Note: the PDK is modified. The flow below ran on ASAP7 with modified .lib files, in which the cells' delays, pin capacitances and power were randomly rescaled. The results are therefore not those of the original ASAP7. The other PDK files (.lef, .gds, wire RC) are unchanged.

===== config.mk =====
export PLATFORM = asap7
export DESIGN_NAME = fsm_cmd_feeder_flat
export DESIGN_NICKNAME = d
export VERILOG_FILES = /design/src/rtl/fsm_cmd_feeder_if.sv /design/src/rtl/fsm_cmd_feeder.sv /design/src/flat_wrapper.sv
export SDC_FILE = /design/constraint.sdc
export NUM_CORES = 1
export LEC_CHECK = 0
export ABC_CLOCK_PERIOD_IN_PS = 720
export BUFFER_PORTS_ARGS = -buffer_cell BUFx3_ASAP7_75t_R
export CORE_ASPECT_RATIO = 1.1
export CORE_MARGIN = 1.5
export CORE_UTILIZATION = 46
export CORNER = TC
export CTS_BUF_LIST = BUFx2_ASAP7_75t_R BUFx4_ASAP7_75t_R BUFx8_ASAP7_75t_R
export DETAILED_ROUTE_END_ITERATION = 6
export HOLD_SLACK_MARGIN = 3.0
export PLACE_DENSITY = 0.77
export SLEW_MARGIN = 20
export SYNTH_ARGS = -nofsm -noshare
export SYNTH_HDL_FRONTEND = slang
export SYNTH_SLANG_ARGS = --single-unit
export TC_NLDM_LIB_FILES = /design/modified/asap7sc7p5t_AO_RVT_TT_nldm_211120.lib /design/modified/asap7sc7p5t_INVBUF_RVT_TT_nldm_220122.lib /design/modified/asap7sc7p5t_OA_RVT_TT_nldm_211120.lib /design/modified/asap7sc7p5t_SIMPLE_RVT_TT_nldm_211120.lib /design/modified/asap7sc7p5t_SEQ_RVT_TT_nldm_220123.lib

===== constraint.sdc =====
# times in ps, capacitances in fF
create_clock -name clk -period 720 [get_ports clk]
set_input_delay 144 -clock clk [delete_from_list [all_inputs] [get_ports clk]]
set_output_delay 144 -clock clk [all_outputs]
set_load 2 [all_outputs]

===== src/rtl/fsm_cmd_feeder_if.sv =====
// ============================================================================
// Module   : fsm_cmd_feeder_if
// Brief    : Command producer / state-machine side bundle for fsm_cmd_feeder.
// Revision : 1.0 - initial release
// ============================================================================
`default_nettype none

interface fsm_cmd_feeder_if #(
    parameter int DEPTH = 4
);
    logic                     cmd_valid;
    logic [1:0]               cmd_data;
    logic                     cmd_ready;
    logic                     flush;
    logic [1:0]               fsm_in;
    logic                     fsm_cmd_strobe;
    logic                     busy;
    logic [$clog2(DEPTH):0]   count;

    // Producer / observer side.
    modport master (
        output cmd_valid,
        output cmd_data,
        output flush,
        input  cmd_ready,
        input  fsm_in,
        input  fsm_cmd_strobe,
        input  busy,
        input  count
    );

    // Feeder side.
    modport slave (
        input  cmd_valid,
        input  cmd_data,
        input  flush,
        output cmd_ready,
        output fsm_in,
        output fsm_cmd_strobe,
        output busy,
        output count
    );
endinterface

`default_nettype wire


===== src/rtl/fsm_cmd_feeder.sv =====
// ============================================================================
// Module   : fsm_cmd_feeder
// Brief    : FIFO-buffered command presenter; holds each 2-bit command on
//            fsm_in for HOLD_CYCLES cycles, idle code otherwise.
//            Optional drop counter: define FSM_CMD_FEEDER_DROP_CNT_EN.
// Revision : 1.0 - initial release
// ============================================================================
`default_nettype none

module fsm_cmd_feeder #(
    parameter int         DEPTH       = 4,
    parameter int         HOLD_CYCLES = 1,
    parameter logic [1:0] IDLE_CODE   = 2'h3
) (
    input  wire logic          clk,
    input  wire logic          rst_n,
    fsm_cmd_feeder_if.slave    bus
`ifdef FSM_CMD_FEEDER_DROP_CNT_EN
    ,
    output logic [7:0]         drop_count
`endif
);

    localparam int c_ptr_w  = (DEPTH > 1) ? $clog2(DEPTH) : 1;
    localparam int c_cnt_w  = $clog2(DEPTH) + 1;
    localparam int c_hold_w = (HOLD_CYCLES > 1) ? $clog2(HOLD_CYCLES) : 1;

    localparam logic [c_cnt_w-1:0]  c_depth     = c_cnt_w'(DEPTH);
    localparam logic [c_hold_w-1:0] c_hold_load = c_hold_w'(HOLD_CYCLES - 1);

    typedef enum logic [0:0] {
        ST_IDLE = 1'b0,
        ST_HOLD = 1'b1
    } state_t;

    state_t               r_state;
    state_t               w_state_nxt;
    logic [1:0]           r_mem [DEPTH];
    logic [c_ptr_w-1:0]   r_wr_ptr;
    logic [c_ptr_w-1:0]   r_rd_ptr;
    logic [c_cnt_w-1:0]   r_count;
    logic [c_hold_w-1:0]  r_hold_cnt;
    logic [c_hold_w-1:0]  w_hold_nxt;
    logic [1:0]           r_fsm_in;
    logic [1:0]           w_fsm_in_nxt;
    logic                 r_strobe;
    logic                 w_strobe_nxt;
    logic                 w_ready;
    logic                 w_not_empty;
    logic                 w_push;
    logic                 w_pop;

    // Ready depends on occupancy alone, so a same-cycle pop never frees a slot.
    assign w_ready     = (r_count != c_depth);
    assign w_not_empty = (r_count != '0);
    assign w_push      = bus.cmd_valid && w_ready && !bus.flush;

    assign bus.cmd_ready      = w_ready;
    assign bus.fsm_in         = r_fsm_in;
    assign bus.fsm_cmd_strobe = r_strobe;
    assign bus.count          = r_count;
    assign bus.busy           = (r_state == ST_HOLD) || w_not_empty;

    // Presentation state machine: next state and presented code.
    always_comb begin
        w_state_nxt  = r_state;
        w_hold_nxt   = r_hold_cnt;
        w_fsm_in_nxt = r_fsm_in;
        w_strobe_nxt = 1'b0;
        w_pop        = 1'b0;

        case (r_state)
            ST_IDLE: begin
                w_fsm_in_nxt = IDLE_CODE;
                if (w_not_empty) begin
                    w_pop        = 1'b1;
                    w_fsm_in_nxt = r_mem[r_rd_ptr];
                    w_strobe_nxt = 1'b1;
                    w_hold_nxt   = c_hold_load;
                    w_state_nxt  = ST_HOLD;
                end
            end
            ST_HOLD: begin
                if (r_hold_cnt != '0) begin
                    w_hold_nxt = r_hold_cnt - 1'b1;
                end else if (w_not_empty) begin
                    w_pop        = 1'b1;
                    w_fsm_in_nxt = r_mem[r_rd_ptr];
                    w_strobe_nxt = 1'b1;
                    w_hold_nxt   = c_hold_load;
                end else begin
                    w_fsm_in_nxt = IDLE_CODE;
                    w_state_nxt  = ST_IDLE;
                end
            end
            default: begin
                w_fsm_in_nxt = IDLE_CODE;
                w_state_nxt  = ST_IDLE;
            end
        endcase

        if (bus.flush) begin
            w_pop        = 1'b0;
            w_state_nxt  = ST_IDLE;
            w_fsm_in_nxt = IDLE_CODE;
            w_strobe_nxt = 1'b0;
            w_hold_nxt   = '0;
        end
    end

    always_ff @(posedge clk or negedge rst_n) begin
        if (!rst_n) begin
            r_state    <= ST_IDLE;
            r_hold_cnt <= '0;
            r_fsm_in   <= IDLE_CODE;
            r_strobe   <= 1'b0;
        end else begin
            r_state    <= w_state_nxt;
            r_hold_cnt <= w_hold_nxt;
            r_fsm_in   <= w_fsm_in_nxt;
            r_strobe   <= w_strobe_nxt;
        end
    end

    // Pointers wrap naturally because DEPTH is a power of two.
    always_ff @(posedge clk or negedge rst_n) begin
        if (!rst_n) begin
            r_wr_ptr <= '0;
            r_rd_ptr <= '0;
            r_count  <= '0;
        end else if (bus.flush) begin
            r_wr_ptr <= '0;
            r_rd_ptr <= '0;
            r_count  <= '0;
        end else begin
            if (w_push) begin
                r_wr_ptr <= r_wr_ptr + 1'b1;
            end
            if (w_pop) begin
                r_rd_ptr <= r_rd_ptr + 1'b1;
            end
            case ({w_push, w_pop})
                2'b10:   r_count <= r_count + 1'b1;
                2'b01:   r_count <= r_count - 1'b1;
                default: r_count <= r_count;
            endcase
        end
    end

    always_ff @(posedge clk) begin
        if (w_push) begin
            r_mem[r_wr_ptr] <= bus.cmd_data;
        end
    end

`ifdef FSM_CMD_FEEDER_DROP_CNT_EN
    logic [7:0] r_drop_cnt;

    // Counts refused offers; a flush cycle clears rather than counts.
    always_ff @(posedge clk or negedge rst_n) begin
        if (!rst_n) begin
            r_drop_cnt <= '0;
        end else if (bus.flush) begin
            r_drop_cnt <= '0;
        end else if (bus.cmd_valid && !w_ready && (r_drop_cnt != 8'hFF)) begin
            r_drop_cnt <= r_drop_cnt + 1'b1;
        end
    end

    assign drop_count = r_drop_cnt;
`endif

endmodule

`default_nettype wire


===== src/flat_wrapper.sv =====
// flat-port wrapper written by rule: the top's interface ports become plain ports
module fsm_cmd_feeder_flat 
#(
    parameter int         DEPTH       = 4,
    parameter int         HOLD_CYCLES = 1,
    parameter logic [1:0] IDLE_CODE   = 2'h3
)
  (clk, rst_n, bus_cmd_valid, bus_cmd_data, bus_flush, bus_cmd_ready, bus_fsm_in, bus_fsm_cmd_strobe, bus_busy, bus_count);
  fsm_cmd_feeder_if #(.DEPTH(DEPTH)) bus_i ();
  input  wire logic clk;
  input  wire logic rst_n;
  input wire logic [$bits(bus_i.cmd_valid)-1:0] bus_cmd_valid;
  input wire logic [$bits(bus_i.cmd_data)-1:0] bus_cmd_data;
  input wire logic [$bits(bus_i.flush)-1:0] bus_flush;
  output wire logic [$bits(bus_i.cmd_ready)-1:0] bus_cmd_ready;
  output wire logic [$bits(bus_i.fsm_in)-1:0] bus_fsm_in;
  output wire logic [$bits(bus_i.fsm_cmd_strobe)-1:0] bus_fsm_cmd_strobe;
  output wire logic [$bits(bus_i.busy)-1:0] bus_busy;
  output wire logic [$bits(bus_i.count)-1:0] bus_count;
  assign bus_i.cmd_valid = bus_cmd_valid;
  assign bus_i.cmd_data = bus_cmd_data;
  assign bus_i.flush = bus_flush;
  assign bus_cmd_ready = bus_i.cmd_ready;
  assign bus_fsm_in = bus_i.fsm_in;
  assign bus_fsm_cmd_strobe = bus_i.fsm_cmd_strobe;
  assign bus_busy = bus_i.busy;
  assign bus_count = bus_i.count;
  fsm_cmd_feeder #(.DEPTH(DEPTH), .HOLD_CYCLES(HOLD_CYCLES), .IDLE_CODE(IDLE_CODE)) u_core (.clk(clk), .rst_n(rst_n), .bus(bus_i));
endmodule

===== asap7_excerpts/config.mk =====
# Some lines of asap7/config.mk
# The design's config.mk overrides what is set with ?=.
export DONT_USE_CELLS          = *x1p*_ASAP7* *xp*_ASAP7*
export DONT_USE_CELLS          += SDF* ICG*
export IO_PLACER_H             ?= M4
export IO_PLACER_V             ?= M5
export MIN_ROUTING_LAYER       ?= M2
export MIN_CLK_ROUTING_LAYER   ?= M4
export MAX_ROUTING_LAYER       ?= M7

===== asap7_excerpts/tech.lef =====
# Some lines of asap7/lef/asap7_tech_1x_201209.lef
LAYER M1
  TYPE ROUTING ;
  DIRECTION VERTICAL ;
  PITCH 0.036 ;
  WIDTH 0.018 ;
END M1
LAYER M2
  TYPE ROUTING ;
  DIRECTION HORIZONTAL ;
  WIDTH 0.018 ;
  PITCH 0.045 0.036 ;
END M2
LAYER M3
  TYPE ROUTING ;
  DIRECTION VERTICAL ;
  PITCH 0.036 ;
  WIDTH 0.018 ;
END M3
LAYER M4
  TYPE ROUTING ;
  DIRECTION HORIZONTAL ;
  PITCH 0.048 ;
  WIDTH 0.024 ;
END M4
LAYER M5
  TYPE ROUTING ;
  DIRECTION VERTICAL ;
  PITCH 0.048 ;
  WIDTH 0.024 ;
END M5
LAYER M6
  TYPE ROUTING ;
  DIRECTION HORIZONTAL ;
  PITCH 0.064 ;
  WIDTH 0.032 ;
END M6
LAYER M7
  TYPE ROUTING ;
  DIRECTION VERTICAL ;
  PITCH 0.064 ;
  WIDTH 0.032 ;
  TYPE ROUTING ;
  DIRECTION VERTICAL ;
END M7
# Some lines of asap7/lef/asap7sc7p5t_28_R_1x_220121a.lef
SITE asap7sc7p5t
  CLASS CORE ;
  SIZE 0.054 BY 0.270 ;
END asap7sc7p5t

===== asap7_excerpts/setRC.tcl =====
# Some lines of asap7/setRC.tcl
# Resistance in kohm and capacitance in fF, per um of wire. Final timing uses extracted values instead.
set_layer_rc -layer M2 -resistance 4.62311E-02 -capacitance 1.84542E-01
set_layer_rc -layer M3 -resistance 3.63251E-02 -capacitance 1.53955E-01
set_layer_rc -layer M4 -resistance 2.03083E-02 -capacitance 1.89434E-01
set_layer_rc -layer M5 -resistance 1.93005E-02 -capacitance 1.71593E-01
set_layer_rc -layer M6 -resistance 1.18619E-02 -capacitance 1.76146E-01
set_layer_rc -layer M7 -resistance 1.25311E-02 -capacitance 1.47030E-01
set_wire_rc -signal -resistance 3.23151E-02 -capacitance 1.73323E-01
set_wire_rc -clock -resistance 5.13971E-02 -capacitance 1.44549E-01

===== asap7_excerpts/modified/cells.lib =====
/* Modified .lib (not the original ASAP7 values) */
/* An excerpt, not the whole library; the values are the modified ones that the flow read. Cells:
   for some kinds of gate, the type with the most instances after synthesis (run 1). Some cells of
   the worst setup path after synthesis (run 1) are included. Some of that path's arcs have their
   delay table, with only the index points near the path's slews and loads. Of an arc's conditions,
   only those that set its delay on the path are kept. The other tables are samples, cut to their
   first index points. All files have the units and conditions of the first. Everything else is left
   out. */
/* /design/modified/asap7sc7p5t_AO_RVT_TT_nldm_211120.lib (modified) */
library (asap7sc7p5t_AO_RVT_TT_nldm_211120) {
  delay_model : table_lookup;
  capacitive_load_unit (1,ff);
  leakage_power_unit : "1pW";
  time_unit : "1ps";
  voltage_unit : "1V";
  input_threshold_pct_fall : 50;
  input_threshold_pct_rise : 50;
  nom_voltage : 0.7;
  output_threshold_pct_fall : 50;
  output_threshold_pct_rise : 50;
  slew_lower_threshold_pct_fall : 10;
  slew_lower_threshold_pct_rise : 10;
  slew_upper_threshold_pct_fall : 90;
  slew_upper_threshold_pct_rise : 90;
  lu_table_template (delay_template_7x7_x1) {
    variable_1 : input_net_transition;
    variable_2 : total_output_net_capacitance;
  }
  cell (AO21x2_ASAP7_75t_R) {
    area : 0.10206;
    leakage_power () {
      value : 167.843;
    }
    pin (Y) {
      direction : output;
      function : "(A1 * A2) + (B)";
      timing () {
        related_pin : "A1";
        timing_sense : positive_unate;
        timing_type : combinational;
        cell_rise (delay_template_7x7_x1) {
          index_1 ("5, 10");
          index_2 ("1.44, 2.88");
          values ( \
            "24.9496, 29.4511", \
            "26.359, 30.8527" \
          );
        }
      }
    }
    pin (A1) {
      direction : input;
      capacitance : 0.728804;
    }
    pin (A2) {
      direction : input;
      capacitance : 0.749058;
    }
    pin (B) {
      direction : input;
      capacitance : 0.749904;
    }
  }
}
/* /design/modified/asap7sc7p5t_INVBUF_RVT_TT_nldm_220122.lib (modified) */
library (asap7sc7p5t_INVBUF_RVT_TT_nldm_211120) {
  lu_table_template (delay_template_7x7_x1) {
    variable_1 : input_net_transition;
    variable_2 : total_output_net_capacitance;
  }
  power_lut_template (power_template_7x7_x1) {
    variable_1 : input_transition_time;
    variable_2 : total_output_net_capacitance;
  }
  cell (BUFx2_ASAP7_75t_R) {
    area : 0.0729;
    leakage_power () {
      value : 154.161;
    }
    pin (Y) {
      direction : output;
      function : "A";
      timing () {
        related_pin : "A";
        timing_sense : positive_unate;
        timing_type : combinational;
        cell_rise (delay_template_7x7_x1) {
          index_1 ("5, 10");
          index_2 ("1.44, 2.88, 5.76");
          values ( \
            "21.2525, 25.4134, 32.9115", \
            "23.4834, 27.5569, 35.1923" \
          );
        }
      }
    }
    pin (A) {
      direction : input;
      capacitance : 0.486194;
    }
  }
  cell (INVx1_ASAP7_75t_R) {
    area : 0.04374;
    leakage_power () {
      value : 43.9966;
    }
    pin (Y) {
      direction : output;
      function : "!A";
      timing () {
        related_pin : "A";
        timing_sense : negative_unate;
        timing_type : combinational;
        cell_rise (delay_template_7x7_x1) {
          index_1 ("5, 10");
          index_2 ("2.88, 5.76, 11.52");
          values ( \
            "13.3949, 23.199, 42.7343", \
            "14.8891, 24.7147, 44.2397" \
          );
        }
      }
      internal_power () {
        related_pin : "A";
        rise_power (power_template_7x7_x1) {
          index_1 ("5, 10");
          index_2 ("0.72, 1.44, 2.88");
          values ( \
            "0.117929, 0.121014, 0.123099", \
            "0.11275, 0.115661, 0.116552" \
          );
        }
      }
    }
    pin (A) {
      direction : input;
      capacitance : 0.632327;
    }
  }
}
/* /design/modified/asap7sc7p5t_OA_RVT_TT_nldm_211120.lib (modified) */
library (asap7sc7p5t_OA_RVT_TT_nldm_211120) {
  lu_table_template (delay_template_7x7_x1) {
    variable_1 : input_net_transition;
    variable_2 : total_output_net_capacitance;
  }
  cell (OA211x2_ASAP7_75t_R) {
    area : 0.11664;
    leakage_power () {
      value : 174.291;
    }
    pin (Y) {
      direction : output;
      function : "(A1 * B * C) + (A2 * B * C)";
      timing () {
        related_pin : "C";
        timing_sense : positive_unate;
        timing_type : combinational;
        when : "(A1 * !A2 * B)";
        cell_rise (delay_template_7x7_x1) {
          index_1 ("20, 40");
          index_2 ("1.44, 2.88, 5.76");
          values ( \
            "41.6186, 47.338, 56.8825", \
            "46.0923, 51.8334, 61.4299" \
          );
        }
      }
    }
    pin (A1) {
      direction : input;
      capacitance : 0.649162;
    }
    pin (A2) {
      direction : input;
      capacitance : 0.687488;
    }
    pin (B) {
      direction : input;
      capacitance : 0.52377;
    }
    pin (C) {
      direction : input;
      capacitance : 0.537924;
    }
  }
  cell (OA21x2_ASAP7_75t_R) {
    area : 0.10206;
    pin (Y) {
      direction : output;
      function : "(A1 * B) + (A2 * B)";
      timing () {
        related_pin : "A2";
        timing_sense : positive_unate;
        timing_type : combinational;
        cell_rise (delay_template_7x7_x1) {
          index_1 ("20, 40, 80");
          index_2 ("1.44, 2.88");
          values ( \
            "34.6125, 39.7287", \
            "42.0319, 47.2182", \
            "51.7802, 57.006" \
          );
        }
      }
    }
    pin (A1) {
      direction : input;
      capacitance : 0.73773;
    }
    pin (A2) {
      direction : input;
      capacitance : 0.777905;
    }
    pin (B) {
      direction : input;
      capacitance : 0.76163;
    }
  }
}
/* /design/modified/asap7sc7p5t_SIMPLE_RVT_TT_nldm_211120.lib (modified) */
library (asap7sc7p5t_SIMPLE_RVT_TT_nldm_211120) {
  lu_table_template (delay_template_7x7_x1) {
    variable_1 : input_net_transition;
    variable_2 : total_output_net_capacitance;
  }
  power_lut_template (power_template_7x7_x1) {
    variable_1 : input_transition_time;
    variable_2 : total_output_net_capacitance;
  }
  cell (AND3x2_ASAP7_75t_R) {
    area : 0.10206;
    pin (Y) {
      direction : output;
      function : "(A * B * C)";
      timing () {
        related_pin : "C";
        timing_sense : positive_unate;
        timing_type : combinational;
        cell_rise (delay_template_7x7_x1) {
          index_1 ("40, 80, 160");
          index_2 ("1.44, 2.88");
          values ( \
            "45.7628, 51.4421", \
            "52.4448, 58.2597", \
            "62.3259, 68.3821" \
          );
        }
      }
    }
    pin (A) {
      direction : input;
      capacitance : 0.673122;
    }
    pin (B) {
      direction : input;
      capacitance : 0.627918;
    }
    pin (C) {
      direction : input;
      capacitance : 0.66589;
    }
  }
  cell (AND4x2_ASAP7_75t_R) {
    area : 0.11664;
    leakage_power () {
      value : 186.636;
    }
    pin (Y) {
      direction : output;
      function : "(A * B * C * D)";
      internal_power () {
        related_pin : "D";
        rise_power (power_template_7x7_x1) {
          index_1 ("5, 10");
          index_2 ("1.44, 2.88, 5.76");
          values ( \
            "0.159103, 0.163146, 0.16893", \
            "0.157061, 0.159965, 0.166431" \
          );
        }
      }
    }
    pin (A) {
      direction : input;
      capacitance : 0.677276;
    }
    pin (B) {
      direction : input;
      capacitance : 0.628317;
    }
    pin (C) {
      direction : input;
      capacitance : 0.625499;
    }
    pin (D) {
      direction : input;
      capacitance : 0.64503;
    }
  }
  cell (NAND2x1_ASAP7_75t_R) {
    area : 0.08748;
    leakage_power () {
      value : 147.802;
    }
    pin (Y) {
      direction : output;
      function : "(!A) + (!B)";
      timing () {
        related_pin : "A";
        timing_sense : negative_unate;
        timing_type : combinational;
        cell_rise (delay_template_7x7_x1) {
          index_1 ("5, 10, 20");
          index_2 ("0.72, 1.44, 2.88");
          values ( \
            "13.9053, 17.8773, 25.6246", \
            "16.2039, 20.3064, 28.0277", \
            "21.1059, 25.131, 32.9481" \
          );
        }
      }
    }
    pin (A) {
      direction : input;
      capacitance : 0.92087;
    }
    pin (B) {
      direction : input;
      capacitance : 0.921008;
    }
  }
  cell (NOR2x1_ASAP7_75t_R) {
    area : 0.08748;
    leakage_power () {
      value : 104.22;
    }
    pin (Y) {
      direction : output;
      function : "(!A * !B)";
      timing () {
        related_pin : "A";
        timing_sense : negative_unate;
        timing_type : combinational;
        cell_rise (delay_template_7x7_x1) {
          index_1 ("5, 10, 20");
          index_2 ("0.72, 1.44, 2.88");
          values ( \
            "9.02126, 11.7484, 17.1208", \
            "10.4828, 13.2314, 18.6318", \
            "12.8032, 15.8618, 21.2911" \
          );
        }
      }
    }
    pin (A) {
      direction : input;
      capacitance : 1.11151;
    }
    pin (B) {
      direction : input;
      capacitance : 1.12907;
    }
  }
  cell (OR4x1_ASAP7_75t_R) {
    area : 0.10206;
    leakage_power () {
      value : 150.117;
    }
    pin (Y) {
      direction : output;
      function : "(A) + (B) + (C) + (D)";
      timing () {
        related_pin : "A";
        timing_sense : positive_unate;
        timing_type : combinational;
        cell_rise (delay_template_7x7_x1) {
          index_1 ("5, 10, 20");
          index_2 ("0.72, 1.44");
          values ( \
            "13.3615, 16.3966", \
            "15.0395, 18.0602", \
            "17.9252, 20.9477" \
          );
        }
      }
    }
    pin (A) {
      direction : input;
      capacitance : 0.643869;
    }
    pin (B) {
      direction : input;
      capacitance : 0.596003;
    }
    pin (C) {
      direction : input;
      capacitance : 0.591599;
    }
    pin (D) {
      direction : input;
      capacitance : 0.612611;
    }
  }
  cell (TIEHIx1_ASAP7_75t_R) {
    area : 0.04374;
    leakage_power () {
      value : 1.42047;
    }
    pin (H) {
      direction : output;
      function : "1";
    }
  }
  cell (XOR2x2_ASAP7_75t_R) {
    area : 0.16038;
    leakage_power () {
      value : 337.406;
    }
    pin (Y) {
      direction : output;
      function : "(A * !B) + (!A * B)";
      timing () {
        related_pin : "A";
        timing_sense : positive_unate;
        timing_type : combinational;
        when : "!B";
        cell_rise (delay_template_7x7_x1) {
          index_1 ("5, 10");
          index_2 ("1.44, 2.88");
          values ( \
            "17.9179, 20.9567", \
            "18.8562, 21.893" \
          );
        }
      }
    }
    pin (A) {
      direction : input;
      capacitance : 0.810337;
    }
    pin (B) {
      direction : input;
      capacitance : 0.855387;
    }
  }
}
/* /design/modified/asap7sc7p5t_SEQ_RVT_TT_nldm_220123.lib (modified) */
library (asap7sc7p5t_SEQ_RVT_TT_nldm_220123) {
  lu_table_template (delay_template_7x7) {
    variable_1 : input_net_transition;
    variable_2 : total_output_net_capacitance;
  }
  power_lut_template (passive_power_template_7x1) {
    variable_1 : input_transition_time;
  }
  cell (DFFASRHQNx1_ASAP7_75t_R) {
    area : 0.37908;
    leakage_power () {
      value : 496.315;
    }
    pin (QN) {
      direction : output;
      function : "IQN";
      timing () {
        related_pin : "CLK";
        timing_sense : non_unate;
        timing_type : rising_edge;
        cell_rise (delay_template_7x7) {
          index_1 ("5, 10");
          index_2 ("0.72, 1.44, 2.88");
          values ( \
            "42.0545, 46.3075, 53.3013", \
            "43.4688, 47.7204, 54.7189" \
          );
        }
      }
    }
    pin (CLK) {
      direction : input;
      capacitance : 0.523076;
      internal_power () {
        when : "(!D * !RESETN * !SETN * !QN)";
        rise_power (passive_power_template_7x1) {
          index_1 ("5, 10");
          values ( \
            "0.256333, 0.253544" \
          );
        }
      }
    }
    pin (D) {
      direction : input;
      capacitance : 0.634697;
    }
    pin (RESETN) {
      direction : input;
      capacitance : 0.835963;
    }
    pin (SETN) {
      direction : input;
      capacitance : 1.21978;
    }
    ff (IQN,IQNN) {
      clear : "!SETN";
      clocked_on : "CLK";
      next_state : "!D";
      preset : "!RESETN";
    }
  }
}

Results with the modified .lib:
# After elaboration in Yosys (flattened, before gate mapping)
# Memory sizes are Yosys's and may differ from the RTL's.
# Cells that the tools add are included.
# totals
output_inout_bits,8
input_bits,6
mem_bits_rw,8
wordCells,50
n_memories,1
reg_bits,12
# classes
reduce_logical,8
addsub,5
bitwise_logic,1
muxes,23
n_eq_ne,5
# mem_list
memory,words,width,rd,rd_clocked_by_memory_dff,wr,line,source
u_core.r_mem,4,2,1,0,1,fsm_cmd_feeder.sv:38,logic [1:0] r_mem [DEPTH];
# ops
operator,count
two-way mux 2 bit,7
two-way mux 1 bit,10
"!= test 3 bit, second input constant",2
case mux 1 bit (2 select lines),3
case mux 3 bit (2 select lines),1
nonzero test 3 bit,2
"adder 2 x 1 -> 2 bit, second input constant",2
case mux 2 bit (2 select lines),1
nonzero test 2 bit,2
"adder 3 x 1 -> 3 bit, second input constant",1
two-way mux 3 bit,1
"!= test 3 x 2 -> 1 bit, second input constant",1
"subtractor 3 x 1 -> 3 bit, second input constant",1
"equality test 2 x 1 -> 1 bit, second input constant",1
"equality test 2 bit, second input constant",1
logical AND 1 bit,2
zero test 1 bit,1
logical OR 1 bit,1
NOT 1 bit,1
"subtractor 1 bit, second input constant",1

# Longest topological paths before layout
# Gate-level depths: netlist (run 1).
# depth
ltp_word,8
depth_mapped,4

# Least setup slack after synthesis (run 1)
# OpenSTA, ideal clock, no wires.
# synth_path
path_kind,input port to flip-flop
start,in bus_flush
end,mem u_core.r_mem[3][0]
path_buffers,0
stages,4
path_slack_ps,409.6
t_arrival_ps,293.7
t_required_ps,703.3
path_cell_list,INVx1 -> OA211x2 -> AND3x2 -> OA21x2
# synth_via
elab_chain_len,4
# synth_rtl
item,line,source
"start, declared",flat_wrapper.sv:14,input wire logic [$bits(bus_i.flush)-1:0] bus_flush;
zero test 1 bit,fsm_cmd_feeder.sv:56,assign w_push = bus.cmd_valid && w_ready && !bus.flush;
logical AND 1 bit,fsm_cmd_feeder.sv:56,
two-way mux 1 bit,fsm_cmd_feeder.sv:151,if (w_push) begin
two-way mux 1 bit (not written as such),fsm_cmd_feeder.sv:152,r_mem[r_wr_ptr] <= bus.cmd_data;
"end, declared",fsm_cmd_feeder.sv:38,
# No other way between the ends.

# Worst setup path after layout (run 1)
# layout_path
start,reg u_core.r_count[0] (netlist: u_core.bus.count[0])
end,out bus_busy
# layout_via
elab_chain_len,2
# layout_rtl
item,line,source
"start, declared",fsm_cmd_feeder.sv:41,logic [c_cnt_w-1:0] r_count;
"start signal, assigned",fsm_cmd_feeder.sv:143,2'b10: r_count <= r_count + 1'b1;
"start signal, assigned",fsm_cmd_feeder.sv:144,2'b01: r_count <= r_count - 1'b1;
"start signal, assigned",fsm_cmd_feeder.sv:145,default: r_count <= r_count;
nonzero test 3 bit,fsm_cmd_feeder.sv:55,assign w_not_empty = (r_count != '0);
logical OR 1 bit,fsm_cmd_feeder.sv:62,assign bus.busy = (r_state == ST_HOLD) || w_not_empty;
"end, declared",flat_wrapper.sv:18,output wire logic [$bits(bus_i.busy)-1:0] bus_busy;
# No other way between the ends.

# Use of the excerpt's cells after synthesis (run 1)
# synth_cell_usage
cell_type,count,area_um2
INVx1,19,0.831
DFFASRHQNx1,10,3.791
AND4x2,6,0.700
OA211x2,6,0.700
AO21x2,6,0.612
NAND2x1,6,0.525
BUFx2,6,0.437
OR4x1,5,0.510
OA21x2,3,0.306
NOR2x1,2,0.175
XOR2x2,1,0.160
AND3x2,1,0.102
TIEHIx1,1,0.044
other types (12),25,4.082
all cells,97,12.976

# Slew, load and delay along the worst setup path after synthesis (run 1)
# OpenSTA, ideal clock, no wires.
# synth_path_start
path_kind,input port to flip-flop
input_arrival_ps,144.0
# synth_path_arcs
cell_type,pins,edge_in_out,input_transition_ps,fanout,load_fF,arc_delay_ps
INVx1,A -> Y,fall -> rise,0.0,6,3.60,14.3
OA211x2,C -> Y,rise -> rise,28.9,8,5.15,56.9
AND3x2,C -> Y,rise -> rise,41.9,2,1.55,46.5
OA21x2,A2 -> Y,rise -> rise,20.6,1,0.63,32.0
# synth_path_end
t_arrival_ps,293.7
t_required_ps,703.3
path_slack_ps,409.6

Results with the modified .lib:
==> results.txt, run 1 <==
----------------------------------------------------
[Status]
  Status ... finished clean

[Drt]
  Via-to-Cell Ratio ... 5.89
  WL/cell ... ~1.4 µm
  Drt drc ... 0
  Routed wire length ... roughly 220 µm
  Antenna viol nets, final ... 0
  Number of violations reported at the end of detailed-routing iteration 0 ... 24
  Number of optimization iterations in the first detailed-route pass ... 3
  Total vias in the final route ... 925

[STA]
  Final critical-path share of the clock period ... 56.1%
  Headroom to the max-slew limit ... between 70% and 80%
  Unrepaired setup endpoints after global routing ... no
  Final period demand of the worst path ... between 400 and 500 ps
  Achievable clock frequency ... around 2.5 GHz
  Max-slew violation count ... 0
  Final-report hold violation count ... 0
  Count of endpoints failing setup in the final report ... 0
  Slew of the pin with the lowest slew margin ... a little over 90 ps
  Largest clock skew in the final design ... between 5 and 6 ps
  TNS Setup ... 0 ps

[GRT]
  Congestion Overflow GR ... 0
  Largest net degree at the start of global routing ... 12
  First-pass GRT wire length ... ~370 µm
  Global-route total usage across every layer ... under 10%
  Number of global-route vias before repair ... between 800 and 900

[Floorplanning]
  Initial core utilization ... between 40 and 50%
  Die width ... around 8.1 µm
  Die Area ... approximately 69 µm²
  Y dimension of the die ... between 8 and 9 µm
  Top-level I/O count ... 14
  Std-Cell Rows ... 20
  Total core area ... ~27 µm²

[Critical path]
  Reg2reg start ... u_core.bus.count[0]
  CP arrival ... around 260 ps
  Critical path class ... reg -> out
  Critical path launch point type ... flip-flop
  RR Endpoint ... u_core.r_mem[3][1]
  Setup slack on the worst flop-to-flop path ... 453 ps
  Nature of the critical path endpoint ... output pin
  Crit Path Max Fanout ... 7
  Worst reg2reg path depth ... 4
  Required time worst endpoint ... about 580 ps

[Logic synthesis]
  Mean instance size in the synthesized netlist ... around 0.13 µm²
  Count of mapped cells out of synthesis ... between 90 and 100
  Top cell type's share of synthesized area ... just under 30%
  Share of synthesized area occupied by flip-flops and latches ... 47.2%
  Cell accounting for the most synthesized area ... DFFASRHQNx1_ASAP7_75t_R
  Count of synthesis-stage warnings from yosys ... 1
  Synthesized cell area ... 13.0 µm²
  Async set-reset flop share out of synthesis ... 55.6%
  Leading post-synthesis cells by cell area ... DFFASRHQNx1_ASAP7_75t_R (29%), DFFHQNx1_ASAP7_75t_R (18%), INVx1_ASAP7_75t_R (6.4%), AND4x2_ASAP7_75t_R (5.4%), OA211x2_ASAP7_75t_R (5.4%)
  Number of different library cells in the post-synthesis netlist ... 25
  Most numerous cell in the Yosys netlist ... INVx1_ASAP7_75t_R
  Commonest cells post-synth ... INVx1_ASAP7_75t_R (19), DFFASRHQNx1_ASAP7_75t_R (10), DFFHQNx1_ASAP7_75t_R (8)
  Most used flip-flop cell after synthesis ... DFFASRHQNx1_ASAP7_75t_R
  Synthesized flop and latch total ... 18

[Power]
  Psw ... around 21 µW
  Peak ir drop on the vdd network ... 2140 µV
  PD cells ... 4510 nW/µm²
  Logic pwr share ... 25.7%
  Clock share of power ... between 20% and 30%
  Cell internal pwr ... 49.4 µW
  Leakage power of the design ... around 16 nW
  Proportion of power drawn by flip-flops and latches ... between 40% and 50%
  Net switching fraction of the power ... around 30%

[Clock network]
  Clock root buffer master ... BUFx2_ASAP7_75t_R
  Number of clock sinks ... 18
  Buffers inserted during post-CTS setup optimization ... 0
  Maximum buffer depth of the clock tree ... 2
  Inserted Clock Buffers ... 3
  Later-pin clock latency in the skew report ... just under 60 ps
  Count of hold-fix buffers inserted at cts ... 0
  CTS tree ... done
  Clk pin slew, worst setup/hold paths ... about 42 ps
  H-tree levels ... 1
  Total of cells resized after clock tree synthesis ... 0

[Place]
  Buffers added on ports ... 13
  Final weighted congestion of routability-driven global placement ... ~0.50
  Count of placed standard cells including taps ... between 150 and 200
  DP Wirelength ... ~180 µm
  Placed instance area ... roughly 15 µm²

[Hold path]
  Worst hold path depth ... 2
  Worst hold path type ... reg -> reg
  Endpoint of the worst hold path ... u_core.r_mem[1][0]
  Hold wc startpoint ... u_core.r_mem[1][0]

[Layout]
  Antenna diodes ... 0
  Final cell count without fillers ... roughly 160
  Layout filler cell count ... approximately 160
  Ratio of cells with drive above 1 in the final layout ... around 38%
  Synth-to-Final Area Change ... 20.5%
  Count of nets after finishing ... 124
  Area of all placed cells without fillers ... between 15 and 20 µm²

[Run]
  Max-capacitance violation count ... 0

----------------------------------------------------
-- state kept, by name (all words and copies together) (netlist names) --
register           count
u_core.r_mem           8
u_core.bus.count       3
u_core.bus.fsm_in      2
u_core.r_rd_ptr        2
u_core.r_wr_ptr        2
u_core.r_state         1
-- layout by cell type, fill, tap and decap left out, drive strengths merged --
cell and count:
DFFHQN 8, TIEHI 10, AO21 7, INV 19
DFFASRHQN 10, XOR2 1, AND4 6, OA211 6
OR2 2, OA21 3, NAND2 7, OR4 5
AOI21 1, AND2 1, OR3 2, BUF 17
AO32 1, OAI21 2, OR5 2, AND3 5
NOR2 2
-- power groups by stage --
stage	clock network [mW]	logic, mW	registers, mW
global route	0.0199	0.0189	0.0337
CTS	0.0189	0.0181	0.0334
finish	0.0190	0.0181	0.0334
floorplan	0	0.0165	0.0329
detailed placement	0	0.0180	0.0344
global placement	0	0.0177	0.0343
-- logic make-up after synthesis --
| group | after synthesis | synth area share [%] |
|---|---|---|
| AOI/OAI and AO/OA | 20 | 16.7 |
| and+or+nand+nor | 32 | 24.7 |
| xor gates and xnor gates | 1 | 1.24 |
| buffers and inverters | 25 | 9.78 |
| other | 1 | 0.337 |
| DFF | 18 | 47.2 |
-- final cells by class --
cell class | instances | area [µm²] | share of cell area [%]
inverter | 19 | 0.831 | 5.32
tie | 10 | 0.437 | 2.80
multi-input combinational | 53 | 5.54 | 35.4
sequential | 18 | 6.12 | 39.2
clock buffer | 4 | 0.394 | 2.52
timing repair buffer | 13 | 1.14 | 7.28
tap | 40 | 1.17 | 7.46
-- through the flow --
step           utilization [%]  power (mW)  hold WS, ps  worst slack (ps)
2_1_floorplan                -      0.0495         64.8               410
3_3_place_gp              56.2      0.0519         65.7               361
3_5_place_dp              56.2      0.0525         66.3               358
4_1_cts                   57.6      0.0704         65.7               317
5_1_grt                   57.6      0.0725         67.0               307
6_report                  57.6      0.0704         65.6               316
-- critical path, cell delays in order, from the launching register on --
cell and delay (ps):
DFFASRHQNx1_ASAP7_75t_R 71, AND3x1_ASAP7_75t_R 78, NAND2x1_ASAP7_75t_R 21, BUFx3_ASAP7_75t_R 32
-- per-layer routing --
layer | vias to the layer above | GRT usage [%] | wire [µm]
M1 | 357 | - | -
M2 | 509 | 7.50 | 76
M3 | 46 | 8.67 | 120
M4 | 13 | 1.22 | 13
M5 | 0 | 2.17 | 12
M6 | 0 | 0 | 0
M7 | - | 0 | 0
-- worst max path at each step --
stage | depth (start not counted) | startpoint | end
2_1_floorplan | 4 | bus_flush | u_core.r_mem[3][0]
3_5_place_dp | 5 | bus_flush | u_core.r_mem[3][1]
4_1_cts | 3 | u_core.bus.count[0] | bus_busy
3_3_place_gp | 5 | bus_flush | u_core.r_mem[3][1]
6_report | 3 | u_core.bus.count[0] | bus_busy
5_1_grt | 3 | u_core.bus.count[0] | bus_busy
No activity file was read; power rests on OpenSTA's default activity.
==> run 2: changes to the inputs <==
Settings changed: ABC_AREA set to 1, ABC_CLOCK_PERIOD_IN_PS 720 to 336, PLACE_DENSITY 0.77 to 0.78.
Clock period 720 ps to 336 ps, I/O delays scaled along.
Results with the modified .lib:
==> run 2 against run 1 <==
Hold slack worse by 56 ps. Final area up 24%. Cell count up 24%.
==> results.txt, run 2 <==
----------------------------------------------------
[Status]
  Status ... finished clean

[Critical path]
  CP Cell Sequence ... NAND2x2 > NOR2x2 > INVx2 > NOR2x1 > INVx1 > BUFx3
  Cell type group with the largest total delay on the critical path ... flip-flops
  CP arrival ... 258 ps (-2 ps)
  Critical path class ... reg -> out
  Crit Path Max Fanout ... 5 (-2)
  CP Buf/Inv Count ... 3 (+2)
  Required time worst endpoint ... 269 ps (-307 ps)
  Highest cell delay on the worst timing path ... 77 ps (about the same)
  Critical path's slowest cell ... DFFASRHQNx1_ASAP7_75t_R
  Reg2reg start ... u_core.bus.count[1]
  Critical path launch point type ... flip-flop
  Nature of the critical path endpoint ... output pin
  Launch point of the worst path ... u_core.bus.count[1]

[Logic synthesis]
  Top cell type's share of synthesized area ... 22.9% (-6.3 points)
  Count of synthesis-stage warnings from yosys ... 1 (unchanged)
  Count of mapped cells out of synthesis ... 126 (+30%)
  Synthesized flop and latch total ... 18 (unchanged)
  Number of different library cells in the post-synthesis netlist ... 25 (unchanged)
  Synthesized cell area ... 16.6 µm² (+28%)
  Most used flip-flop cell after synthesis ... DFFASRHQNx1_ASAP7_75t_R
  Commonest cells post-synth ... INVx1_ASAP7_75t_R (24), NOR2x1_ASAP7_75t_R (24), NOR2x2_ASAP7_75t_R (13)
  Cell accounting for the most synthesized area ... DFFASRHQNx1_ASAP7_75t_R
  Mean instance size in the synthesized netlist ... 0.131 µm² (-1.7%)
  Leading post-synthesis cells by cell area ... DFFASRHQNx1_ASAP7_75t_R (23%), DFFHQNx1_ASAP7_75t_R (14%), NOR2x1_ASAP7_75t_R (13%), NOR2x2_ASAP7_75t_R (11%), INVx1_ASAP7_75t_R (6.3%)
  Async set-reset flop share out of synthesis ... 55.6% (unchanged)
  Share of synthesized area occupied by flip-flops and latches ... 37.0% (-10 points)

[Hold path]
  Worst hold path type ... in -> async

[Drt]
  WL/cell ... 1.18 µm (-17%)
  Drt drc ... 0 (unchanged)
  Antenna viol nets, final ... 0 (unchanged)
  Via-to-Cell Ratio ... 4.99 (-15%)
  Number of optimization iterations in the first detailed-route pass ... 4 (+1)
  Total vias in the final route ... 969 (+4.8%)
  Routed wire length ... 229 µm (+2.7%)
  Number of violations reported at the end of detailed-routing iteration 0 ... 15 (-38%)

[Layout]
  Final cell count without fillers ... 194 (+24%)
  Ratio of cells with drive above 1 in the final layout ... 35.3% (-2.3 points)
  Commonest cells after routing, fill and taps aside ... INVx1_ASAP7_75t_R (24), NOR2x1_ASAP7_75t_R (24), BUFx3_ASAP7_75t_R (14), NOR2x2_ASAP7_75t_R (13)
  Number of flip-flops in the largest register ... 8 (unchanged)
  Final Core Density ... 57.3% (-0.32 points)
  Synth-to-Final Area Change ... 16.5%
  Antenna diodes ... 0 (unchanged)
  Count of nets after finishing ... 157 (+27%)
  Most flops, register ... u_core.r_mem

[STA]
  Count of endpoints failing setup in the final report ... 0 (unchanged)
  Final period demand of the worst path ... 325 ps
  Achievable clock frequency ... approximately 3 GHz
  Slew of the pin with the lowest slew margin ... 67.7 ps (-25.8 ps)
  Max-slew violation count ... 0 (unchanged)
  Headroom to the max-slew limit ... 78.9% (+8.1 points)
  Largest clock skew in the final design ... 4.96 ps (-0.106 ps)
  Unrepaired setup endpoints after global routing ... no
  TNS Setup ... 0 ps (unchanged)
  Final critical-path share of the clock period ... slightly below 100%
  Final-report hold violation count ... 0 (unchanged)

[Clock network]
  Maximum buffer depth of the clock tree ... 2 (unchanged)
  Total of cells resized after clock tree synthesis ... 0 (unchanged)
  Clock root buffer master ... BUFx2_ASAP7_75t_R
  Inserted Clock Buffers ... 3 (unchanged)
  CTS tree ... done
  Clk pin slew, worst setup/hold paths ... 42 ps (about the same)
  Number of clock sinks ... 18 (unchanged)
  H-tree levels ... 1 (unchanged)
  Later-pin clock latency in the skew report ... 58 ps (about the same)

[Floorplanning]
  Std-Cell Rows ... 22 (+10%)
  Top-level I/O count ... 14 (unchanged)
  Die Area ... 81.0 µm² (+17%)
  Total core area ... 33.7 µm² (+24%)
  Die width ... 8.72 µm (+8.1%)
  Y dimension of the die ... 9.29 µm (+8.4%)
  Initial core utilization ... 49.2% (+1.3 points)

[Run]
  Max-capacitance violation count ... 0 (unchanged)

[GRT]
  Congestion Overflow GR ... 0 (unchanged)
  First-pass GRT wire length ... 389 µm (+4.6%)
  Global-route total usage across every layer ... 3.69% (-0.34 points)
  Largest net degree at the start of global routing ... 11 (-1)
  Number of global-route vias before repair ... 968 (+11%)

[Power]
  Leakage power of the design ... 17.9 nW (+13%)
  Psw ... 108 µW (+410%)
  PD cells ... 13,500 nW/µm² (+200%)
  Net switching fraction of the power ... 41.4% (+12 points)
  Peak ir drop on the vdd network ... 6700 µV (+210%)
  Cell internal pwr ... 152 µW (+210%)
  Logic pwr share ... 51.3% (+26 points)
  Clock share of power ... 12.1% (-15 points)
  Proportion of power drawn by flip-flops and latches ... 36.6% (-11 points)

[Place]
  DP Wirelength ... 204 µm (+15%)
  Buffers added on ports ... 13 (unchanged)
  Final weighted congestion of routability-driven global placement ... 0.466 (-6.9%)
  Count of placed standard cells including taps ... 189 (+24%)

----------------------------------------------------
==> run 2: per-layer routing <==
layer  track usage [%]  vias to the layer above  routed length [µm]  share of wire, %
M7                   0                        -                   0                 0
M6                   0                        0                   0                 0
M5                1.55                        0                   9               3.9
M4               0.992                       13                  12               5.2
M3                8.43                       40                 128                56
M2                6.76                      510                  79                34
M1                   -                      406                   -                 -
==> run 2: logic make-up after synthesis <==
logic type | after synthesis | synth area share (%)
XOR/XNOR | 2 | 1.94
flip-flops | 18 | 37.0
AO/OA/AOI/OAI | 18 | 13.2
buffers and inverters | 34 | 12.0
other | 1 | 0.264
AND/OR/NAND/NOR | 53 | 35.7
==> run 2: final timing paths <==
| check | endpoint | cells past startpoint | slack, ps |
|---|---|---|---|
| hold / removal | u_core.r_rd_ptr[0] | 1 | 10 |
| min in group clk | u_core.r_state | 2 | 35 |
| hold reg to reg | u_core.r_mem[2][0] | 1 | 52 |
| setup reg to reg | u_core.r_mem[3][1] | 9 | 70 |
| setup / recovery | bus_busy | 6 | 11 |
| max in group asynchronous | u_core.bus.fsm_in[0] | 1 | 296 |
==> run 2: area by class of cell <==
| type | instances | area [µm²] |
|---|---|---|
| Tie cell | 10 | 0.437 |
| Clock inverter | 1 | 0.0583 |
| Clock buffer | 3 | 0.219 |
| Timing Repair Buffer | 14 | 1.22 |
| Fill cell | 189 | 14.4 |
| Inverter | 31 | 1.55 |
| Tap cell | 44 | 1.28 |
| Sequential cell | 18 | 6.12 |
| Multi-Input combinational cell | 73 | 8.41 |
==> run 2: worst register-to-register path: stages (launching register included) <==
cell                     delay [ps]
DFFASRHQNx1_ASAP7_75t_R          77
NAND2x2_ASAP7_75t_R              43
NOR2x2_ASAP7_75t_R               21
NOR2x2_ASAP7_75t_R               25
INVx5_ASAP7_75t_R                15
NOR2x2_ASAP7_75t_R               21
INVx4_ASAP7_75t_R                13
NOR2x2_ASAP7_75t_R               13
NOR2x1_ASAP7_75t_R               17
NOR2x2_ASAP7_75t_R               11
==> run 2: what timing repair did <==
action,in CTS,in global routing
endpoints found under the setup margin,1,0
setup buffers,1,0
hold buffers,0,0
==> run 2: power groups by stage <==
stage / Sequential [mW] / Combinational, mW / Clock [mW]
5_1_grt: 0.0964 / 0.139 / 0.0341
2_1_floorplan: 0.0923 / 0.123 / 0
6_report: 0.0952 / 0.133 / 0.0314
3_5_place_dp: 0.100 / 0.130 / 0
3_3_place_gp: 0.0996 / 0.128 / 0
4_1_cts: 0.0954 / 0.134 / 0.0321
==> run 2: metrics by stage <==
stage          worst slack [ps]  power (mW)  hold WS (ps)  instance area, µm²
3_5_place_dp               56.8       0.230          52.7                18.9
6_report                   11.0       0.260          9.52                19.3
5_1_grt                    1.82       0.269          6.13                19.3
3_3_place_gp               63.6       0.228          51.7                18.9
4_1_cts                    7.72       0.262          8.17                19.3
2_1_floorplan              83.4       0.215          45.3                17.0
==> run 3: changes to the inputs <==
Settings changed: CORE_ASPECT_RATIO 1.1 to unset.
Results with the modified .lib:
==> run 3 against run 2 <==
Register-to-register slack worse by 2 ps. Sequential cell count unchanged. Clock power increased by 8.3%. Clock-buffer cell count rose by 1. Fmax shrank 0.62%. Sequential share of layout area increased by 0.072 points. Via count increased by 0.72%. Die area barely moved. First-iteration DRC count is 13% higher. Largest power group unchanged.
==> results.txt, run 3 (synthesis results as in run 2) <==
----------------------------------------------------
[Status]
  Status ... finished clean

[Critical path]
  Critical path's slowest cell ... DFFASRHQNx1_ASAP7_75t_R
  Cell type group with the largest total delay on the critical path ... flip-flops
  RR Endpoint ... u_core.r_mem[1][1]
  CP Cell Sequence ... NAND2x2 > NOR2x2 > INVx2 > NOR2x1 > INVx1 > BUFx3
  Highest cell delay on the worst timing path ... 78 ps (about the same)
  Critical path class ... reg -> out
  Critical path launch point type ... flip-flop
  Worst reg2reg path depth ... 9 (unchanged)
  CP arrival ... 260 ps (+2 ps)
  Reg2reg start ... u_core.bus.count[1]
  Crit Path Max Fanout ... 5 (unchanged)
  Setup slack on the worst flop-to-flop path ... 68 ps (-2 ps)
  Nature of the critical path endpoint ... output pin
  Required time worst endpoint ... 269 ps (about the same)
  CP Buf/Inv Count ... 3 (unchanged)

[Drt]
  Total vias in the final route ... 976 (+0.72%)
  WL/cell ... 1.27 µm (+7.7%)
  Routed wire length ... 244 µm (+6.6%)
  Number of optimization iterations in the first detailed-route pass ... 2 (-2)
  Drt drc ... 0 (unchanged)
  Via-to-Cell Ratio ... 5.08 (+1.8%)
  Number of violations reported at the end of detailed-routing iteration 0 ... 17 (+2)
  Antenna viol nets, final ... 0 (unchanged)

[Floorplanning]
  Y dimension of the die ... 9 µm (-3.2%)
  Initial core utilization ... 49.2% (unchanged)
  Top-level I/O count ... 14 (unchanged)
  Std-Cell Rows ... 21 (-4.5%)
  Total core area ... 33.7 µm² (unchanged)
  Die Area ... 81.0 µm² (about the same)
  Die width ... 9 µm (+3.2%)

[Power]
  Leakage power of the design ... 18.0 nW (+0.18%)
  Overall power after layout ... 263 µW (+1.2%)
  PD cells ... 13,700 nW/µm² (+1.4%)
  Peak ir drop on the vdd network ... 4040 µV (-40%)

[Layout]
  Commonest cells after routing, fill and taps aside ... INVx1_ASAP7_75t_R (24), NOR2x1_ASAP7_75t_R (24), BUFx3_ASAP7_75t_R (14), NOR2x2_ASAP7_75t_R (13)
  Synth-to-Final Area Change ... 16.3%
  Count of nets after finishing ... 157 (unchanged)
  Ratio of cells with drive above 1 in the final layout ... 35.3% (unchanged)
  Number of flip-flops in the largest register ... 8 (unchanged)
  Layout filler cell count ... 187 (-1.1%)
  Most flops, register ... u_core.r_mem
  Antenna diodes ... 0 (unchanged)

[GRT]
  Congestion Overflow GR ... 0 (unchanged)
  Largest net degree at the start of global routing ... 11 (unchanged)
  Global-route total usage across every layer ... 4.14% (+0.45 points)
  First-pass GRT wire length ... 406 µm (+4.4%)
  Number of global-route vias before repair ... 965 (-0.31%)

[STA]
  Final-report hold violation count ... 0 (unchanged)
  Count of endpoints failing setup in the final report ... 0 (unchanged)
  Achievable clock frequency ... 3.06 GHz (-0.62%)
  Headroom to the max-slew limit ... 79.4% (+0.57 points)
  Max-slew violation count ... 0 (unchanged)
  Slew of the pin with the lowest slew margin ... 65.9 ps (-1.81 ps)
  Final critical-path share of the clock period ... 97.3% (+0.60 points)
  TNS Setup ... 0 ps (unchanged)
  Largest clock skew in the final design ... 5.38 ps (+0.426 ps)
  Unrepaired setup endpoints after global routing ... no
  Final period demand of the worst path ... 327 ps (+2.03 ps)

[Clock network]
  H-tree levels ... 1 (unchanged)
  Count of hold-fix buffers inserted at cts ... 0 (unchanged)
  Later-pin clock latency in the skew report ... 59 ps (+2 ps)
  Number of clock sinks ... 18 (unchanged)
  Maximum buffer depth of the clock tree ... 2 (unchanged)
  Clock root buffer master ... BUFx2_ASAP7_75t_R
  CTS tree ... done
  Clk pin slew, worst setup/hold paths ... 43 ps (about the same)
  Inserted Clock Buffers ... 3 (unchanged)

[Place]
  Final weighted congestion of routability-driven global placement ... 0.467 (+0.24%)
  DP Wirelength ... 214 µm (+4.7%)
  Buffers added on ports ... 13 (unchanged)

[Run]
  Max-capacitance violation count ... 0 (unchanged)

[Hold path]
  Worst hold path type ... in -> async

----------------------------------------------------
-- run 3: report_power, final --
part	leakage, nW	internal [mW]	switching, mW
clock network	0.308	0.0125	0.0215
registers	5.97	0.0779	0.0174
logic	11.7	0.0642	0.0696
total	18.0	0.155	0.109
-- run 3: final cells by class --
cell class | instances | area (µm²) | share of cell area (%)
sequential | 18 | 6.12 | 31.8
timing repair buffer | 14 | 1.22 | 6.36
tie | 10 | 0.437 | 2.27
inverter | 31 | 1.55 | 8.02
multi-input combinational | 73 | 8.41 | 43.7
tap | 42 | 1.22 | 6.36
clock buffer | 4 | 0.292 | 1.51
-- run 3: how the worst max path moves through the flow --
stage / start / to / slack [ps] / cells after the start
6_report: u_core.bus.count[1] / bus_busy / 9 / 6
5_1_grt: u_core.bus.count[1] / bus_busy / 0.4 / 6
4_1_cts: u_core.bus.count[1] / bus_busy / 8 / 6
3_5_place_dp: bus_flush / u_core.r_mem[3][1] / 59 / 9
3_3_place_gp: bus_flush / u_core.r_mem[3][0] / 63 / 9
2_1_floorplan: bus_flush / u_core.r_mem[3][0] / 83 / 9
-- run 3: repair_timing --
item                       CTS  global route
setup endpoints to repair    1             0
setup buffers                1             0
resized for setup            0             0
-- run 3: worst reg2reg max path, delay by kind of cell (launching register included) --
family                 cells  stage delay [ps]
buffers and inverters      2               29
DFF                        1               78
and+or+nand+nor            7              151
-- run 3: per-stage QoR --
step                setup slack [ps]  cell area (µm²)  hold WS [ps]  utilization [%]  cells
global route                   0.358             19.3          3.45             57.2    192
detailed placement              58.7             18.9          51.9             56.1    187
CTS                             7.63             19.3          5.48             57.2    192
global placement                62.8             18.9          51.6             56.1    187
finish                          8.96             19.3          6.69             57.2    192
floorplan                       83.4             17.0          45.3                -    135
-- run 3: routing by layer --
layer	routed length, µm	vias up	GRT usage (%)	part of all wire, %
M1	-	406	-	-
M2	85	517	7.38	35
M3	126	41	9.00	52
M4	17	12	1.24	7.0
M5	15	0	2.63	6.1
M6	0	0	0	0
M7	0	-	0	0
